$ cat config.mk
export PLATFORM = ihp-sg13g2
export DESIGN_NAME = mem_wb_skid_stage
export DESIGN_NICKNAME = d
export VERILOG_FILES = /design/src/rtl/pipe_pkg.sv /design/src/rtl/pipe_skid_buf.sv /design/src/rtl/mem_wb_skid_stage.sv
export SDC_FILE = /design/constraint.sdc
export NUM_CORES = 1
export LEC_CHECK = 0
export BUFFER_PORTS_ARGS = -buffer_cell sg13g2_buf_2
export CORE_UTILIZATION = 40
export DETAILED_ROUTE_END_ITERATION = 16
export PLACE_DENSITY = 0.76
export SYNTH_ARGS = -nofsm -noshare
export SYNTH_HDL_FRONTEND = slang
export SYNTH_SLANG_ARGS = --single-unit
$ cat constraint.sdc
create_clock -name clk -period 5.67 [get_ports clk]
set_input_delay 0.567 -clock clk [delete_from_list [all_inputs] [get_ports clk]]
set_output_delay 0.567 -clock clk [all_outputs]
set_load 0.005 [all_outputs]
$ cat src/rtl/pipe_pkg.sv
`default_nettype none
// ============================================================================
// Module      : pipe_pkg
// Description : Shared pipeline-register defaults and the MEM/WB payload type.
// Revision    : 1.0 - initial release
// ============================================================================
package pipe_pkg;

    localparam int c_xlen_default    = 64;
    localparam int c_raddr_w_default = 5;

    typedef struct packed {
        logic                         mem_to_reg;
        logic                         reg_write;
        logic [c_xlen_default-1:0]    read_data;
        logic [c_xlen_default-1:0]    alu_result;
        logic [c_raddr_w_default-1:0] rd;
    } wb_payload_t;

    // Flattened payload width for parametrised stages that cannot use the fixed struct.
    function automatic int wb_payload_width(input int xlen, input int raddr_w);
        return 2 + 2 * xlen + raddr_w;
    endfunction

endpackage
`default_nettype wire

$ cat src/rtl/pipe_skid_buf.sv
`default_nettype none
// ============================================================================
// Module      : pipe_skid_buf
// Description : Two-slot valid/ready skid buffer with flush; in_ready is a pure register.
// Revision    : 1.0 - initial release
// ============================================================================
module pipe_skid_buf #(
    parameter int WIDTH = 8
) (
    input  logic             clk,
    input  logic             rst,
    input  logic             flush,
    input  logic             in_valid,
    output logic             in_ready,
    input  logic [WIDTH-1:0] in_data,
    output logic             out_valid,
    input  logic             out_ready,
    output logic [WIDTH-1:0] out_data
);

    logic             r_m_valid;
    logic             r_s_valid;
    logic [WIDTH-1:0] r_m_data;
    logic [WIDTH-1:0] r_s_data;
    logic             w_in_fire;
    logic             w_out_fire;

    assign in_ready   = ~r_s_valid;
    assign out_valid  = r_m_valid;
    assign out_data   = r_m_data;
    assign w_in_fire  = in_valid & ~r_s_valid;
    assign w_out_fire = r_m_valid & out_ready;

    always_ff @(posedge clk or posedge rst) begin
        if (rst) begin
            r_m_valid <= 1'b0;
            r_s_valid <= 1'b0;
            r_m_data  <= '0;
            r_s_data  <= '0;
        end else if (flush) begin
            r_m_valid <= 1'b0;
            r_s_valid <= 1'b0;
        end else if (!r_m_valid || w_out_fire) begin
            // Skid entry is older than anything upstream, so it drains first.
            if (r_s_valid) begin
                r_m_data  <= r_s_data;
                r_m_valid <= 1'b1;
                r_s_valid <= 1'b0;
            end else if (w_in_fire) begin
                r_m_data  <= in_data;
                r_m_valid <= 1'b1;
            end else begin
                r_m_valid <= 1'b0;
            end
        end else if (w_in_fire) begin
            r_s_data  <= in_data;
            r_s_valid <= 1'b1;
        end
    end

endmodule
`default_nettype wire

$ cat src/rtl/mem_wb_skid_stage.sv
`default_nettype none
// ============================================================================
// Module      : mem_wb_skid_stage
// Description : MEM/WB stage with skid buffer, x0 write suppression, writeback
//               mux and optional perf counters (enabled by MEM_WB_PERF_EN).
// Revision    : 1.0 - initial release
// ============================================================================
module mem_wb_skid_stage
    import pipe_pkg::*;
#(
    parameter int XLEN    = c_xlen_default,
    parameter int RADDR_W = c_raddr_w_default,
    parameter int CNT_W   = 32
) (
    input  logic               clk,
    input  logic               rst,
    input  logic               flush,
    input  logic               in_valid,
    output logic               in_ready,
    input  logic               in_mem_to_reg,
    input  logic               in_reg_write,
    input  logic [XLEN-1:0]    in_read_data,
    input  logic [XLEN-1:0]    in_alu_result,
    input  logic [RADDR_W-1:0] in_rd,
    output logic               out_valid,
    input  logic               out_ready,
    output logic               out_mem_to_reg,
    output logic               out_reg_write,
    output logic [XLEN-1:0]    out_read_data,
    output logic [XLEN-1:0]    out_alu_result,
    output logic [RADDR_W-1:0] out_rd,
    output logic [XLEN-1:0]    out_wb_data
`ifdef MEM_WB_PERF_EN
    ,
    output logic [CNT_W-1:0]   stall_cnt,
    output logic [CNT_W-1:0]   bubble_cnt
`endif
);

    localparam int c_payload_w = wb_payload_width(XLEN, RADDR_W);

    logic                   w_in_reg_write;
    logic                   w_m_reg_write;
    logic [c_payload_w-1:0] w_in_payload;
    logic [c_payload_w-1:0] w_out_payload;

    if (CNT_W < 1) begin : g_cnt_w_check
        $error("CNT_W must be at least 1");
    end

    // Writes to x0 are dropped at capture so the regfile never sees them.
    assign w_in_reg_write = in_reg_write & (in_rd != '0);
    assign w_in_payload   = {in_mem_to_reg, w_in_reg_write, in_read_data, in_alu_result, in_rd};

    pipe_skid_buf #(
        .WIDTH (c_payload_w)
    ) u_skid (
        .clk       (clk),
        .rst       (rst),
        .flush     (flush),
        .in_valid  (in_valid),
        .in_ready  (in_ready),
        .in_data   (w_in_payload),
        .out_valid (out_valid),
        .out_ready (out_ready),
        .out_data  (w_out_payload)
    );

    assign {out_mem_to_reg, w_m_reg_write, out_read_data, out_alu_result, out_rd} = w_out_payload;
    assign out_reg_write = out_valid & w_m_reg_write;
    assign out_wb_data   = out_mem_to_reg ? out_read_data : out_alu_result;

`ifdef MEM_WB_PERF_EN
    logic [CNT_W-1:0] r_stall_cnt;
    logic [CNT_W-1:0] r_bubble_cnt;

    always_ff @(posedge clk or posedge rst) begin
        if (rst) begin
            r_stall_cnt  <= '0;
            r_bubble_cnt <= '0;
        end else begin
            if (out_valid && !out_ready && !(&r_stall_cnt)) begin
                r_stall_cnt <= r_stall_cnt + CNT_W'(1);
            end
            if (!out_valid && !(&r_bubble_cnt)) begin
                r_bubble_cnt <= r_bubble_cnt + CNT_W'(1);
            end
        end
    end

    assign stall_cnt  = r_stall_cnt;
    assign bubble_cnt = r_bubble_cnt;
`endif

endmodule
`default_nettype wire

==> impl_metrics.toml <==
[die]
die-height_um = 281
start_util_pct = 40.7
die_area_um2 = 78800
num_rows = 64
die_w_um = 281
num_tap_cells = 0
core_area_um2 = 59300
ios = 341

[critical_path]
reg2regPathDepth = 7
critPathBufInv = 5
worstPathRequired_ps = 5100
r2r_slack_ps = 3500
critPathMaxStageDelay_ps = 290
crit_path_end_kind = "output pin"
cp.depth = 6
cp-endpoint = "out_wb_data[19]"
cpLargestDelayFamily = "buffers and inverters"
crit_type = "flip-flop to output pin"
crit_start = "u_skid.out_data[134]"
crit_top_cell = "buf_1"
crit_fanout = 8
slowest_stage = "dfrbpq_1"
r2r_start = "u_skid.r_s_valid"
crit_chain = "buf_1, buf_1, buf_1, buf_1, mux2_1, buf_2"
crit_arrival_ps = 1910
critPathLaunchType = "flip-flop"
r2r_end = "u_skid.r_s_data[130]"

[logic_synthesis]
yosysSeqAreaShare_pct = 55.2
synth-seq-cells = 272
syn_avg_cell_area_um2 = 25.5
yosys_warnings = 1
synthesis.area_um2 = 24200
syn_inst = 948
synth_fp_nets = 1088
synth.distinct_cells = 23

[pwr]
max-vdd-ir-drop_v = 0.00182
switching_power_mw = 1.02
sequentialPowerShare_pct = 57.1
power_mw = 5.78
powerDensity_nw_per_um2 = 206
switching_share_pct = 17.6
clkPwrFrac_pct = 29.5
leakagePower_nw = 2190
p_comb_share_pct = 13.4
internal-power_mw = 4.76

[route]
drtAntennaViolNets = 0
drc_errors = 0
wl_um = 46200
drtIter0Drc = 378
viasPerCell = 6.14
vias = 7779
routedWlPerCell_um = 36.5
firstDrtPassIters = 4

[clocking]
htreeDepth = 3
ctsResizeCount = 0
cts-root-buf = "buf_8"
clock_path_buffers = 3
clock_sinks = 272
cts_tree = "built"
clock_latency_ps = 310
ctsHoldBuffers = 0
cts_setup_buffers = 0
numCtsBuffers = 43
cts.clk_slew.worst_paths_ps = 30

[worst_hold_path]
min_path_type = "flip-flop to flip-flop"

[placement]
place_ws_ps = 3140
place_hpwl_um = 37000
place_congestion = 0.574
io_buffers = 340

[global_routing]
grt_pass1_wl_um = 67700
overflow = 0
grtUsageTotal_pct = 7.45
antenna_found_initial = 0
grt_max_degree = 9
grt_pass1_vias = 8795

[status]
status = "finished clean"

[timing]
slew-limit-headroom_pct = 78.4
worst_slew_pin_slew_ps = 543
setup_viol = 0
setup-tns-final_ps = 0
finalHoldViolCount = 0
layout_min_cycle_time_ps = 2480
worst_slack_ps = 3190
max_freq_ghz = 0.403
drv_fanout = 0
slew_viol_final = 0
rsz0062_at_grt = "false"
fin_crit_sh_pct = 43.7
finClkSkew_ps = 11.1

[cells_and_area]
ff_latch_area_um2 = 13300
nFillCells = 3251
nets = 1403
diodes = 0
area_delta_synth_final_pct = 15.8
fin_util_pct = 47.2
multi_input_area_um2 = 8670
drive_above_1_share_pct = 31.5

[run]
drv_cap = 0
-- stage by stage --
stage / hold WS, ps / area, um2 / cells
after floorplan: 273 / 24200 / 948
after global placement: 294 / 26000 / 1218
after detailed placement: 298 / 26000 / 1218
after CTS: 306 / 28000 / 1267
after global routing: 325 / 28000 / 1267
final: 309 / 28000 / 1267
-- synthesized netlist by cell type, drive strengths merged --
cell | n | area [um2]
inv | 5 | 27.2
and2 | 2 | 18.1
nor4 | 2 | 32.7
a21oi | 2 | 18.1
mux2 | 467 | 8480
nor3 | 3 | 34.5
or3 | 1 | 12.7
a22oi | 1 | 10.8
buf | 187 | 2130
nor2 | 2 | 18.1
nand2b | 2 | 23.6
nor2b | 1 | 9.07
a21o | 1 | 12.7
dfrbpq | 272 | 13300
-- flip-flops by register name, indices dropped and copies added, names as in the netlist --
| signal | cells |
|---|---|
| u_skid.r_s_valid | 1 |
| u_skid.out_valid | 1 |
| u_skid.out_data | 135 |
| u_skid.r_s_data | 135 |
-- layer usage --
layer | vias to the layer above | global-route usage, % | wire (um)
Metal1 | 4084 | - | -
Metal2 | 3654 | 17.8 | 24900
Metal3 | 41 | 12.3 | 21000
Metal4 | 0 | 0.120 | 353
Metal5 | - | 0 | 0
-- cells by family after synthesis --
| kind of cell | after synthesis | share of synthesized area, % |
|---|---|---|
| muxes | 467 | 35.1 |
| DFF | 272 | 55.2 |
| buffers and inverters | 192 | 8.94 |
| and+or+nand+nor | 13 | 0.616 |
| AOI/OAI and AO/OA | 4 | 0.173 |
-- power groups by stage --
stage	sequential, mW	clock, mW	combinational (mW)
after floorplan	3.28	0	0.537
after global placement	3.31	0	0.766
after detailed placement	3.32	0	0.784
after CTS	3.30	1.72	0.784
after global routing	3.34	1.79	0.840
final	3.30	1.70	0.774
-- final cells by class --
cell class              count  area share, %
clock buffers              49           7.24
inverters                   5         0.0972
multi-input cells         484           31.0
flip-flops and latches    272           47.6
repair buffers            457           14.1
-- worst min-delay path by stage --
stage / end / depth (start not counted) / startpoint / slack, ps
2_1_floorplan: u_skid.out_data[133] / 2 / u_skid.out_data[133] / 270
3_3_place_gp: u_skid.out_data[133] / 2 / u_skid.out_data[133] / 290
3_5_place_dp: u_skid.out_data[133] / 2 / u_skid.out_data[133] / 300
4_1_cts: u_skid.out_data[133] / 2 / u_skid.out_data[133] / 310
5_1_grt: u_skid.r_s_data[77] / 1 / u_skid.r_s_data[77] / 320
6_report: u_skid.out_data[133] / 2 / u_skid.out_data[133] / 310
-- worst register-to-register path, stage delays in order, from the launching register on --
cell and delay [ps]:
dfrbpq_1 190, buf_1 200, nor4_2 510, buf_1 270, buf_1 200, buf_1 230
buf_1 240, mux2_2 220
-- cells in the final DEF (no fill, tap or decap) --
master      n
a21o_1      1
a21oi_1     2
a22oi_1     1
and2_1      2
buf_1     116
buf_16     40
buf_2     341
buf_8       9
dfrbpq_1  272
inv_1       5
mux2_1    462
mux2_2      5
nand2b_1    1
nand2b_2    1
nor2_1      1
nor2_2      1
nor2b_1     1
nor3_1      2
nor3_2      1
nor4_1      1
nor4_2      1
or3_1       1
No activity file was read; power rests on OpenSTA's default activity.
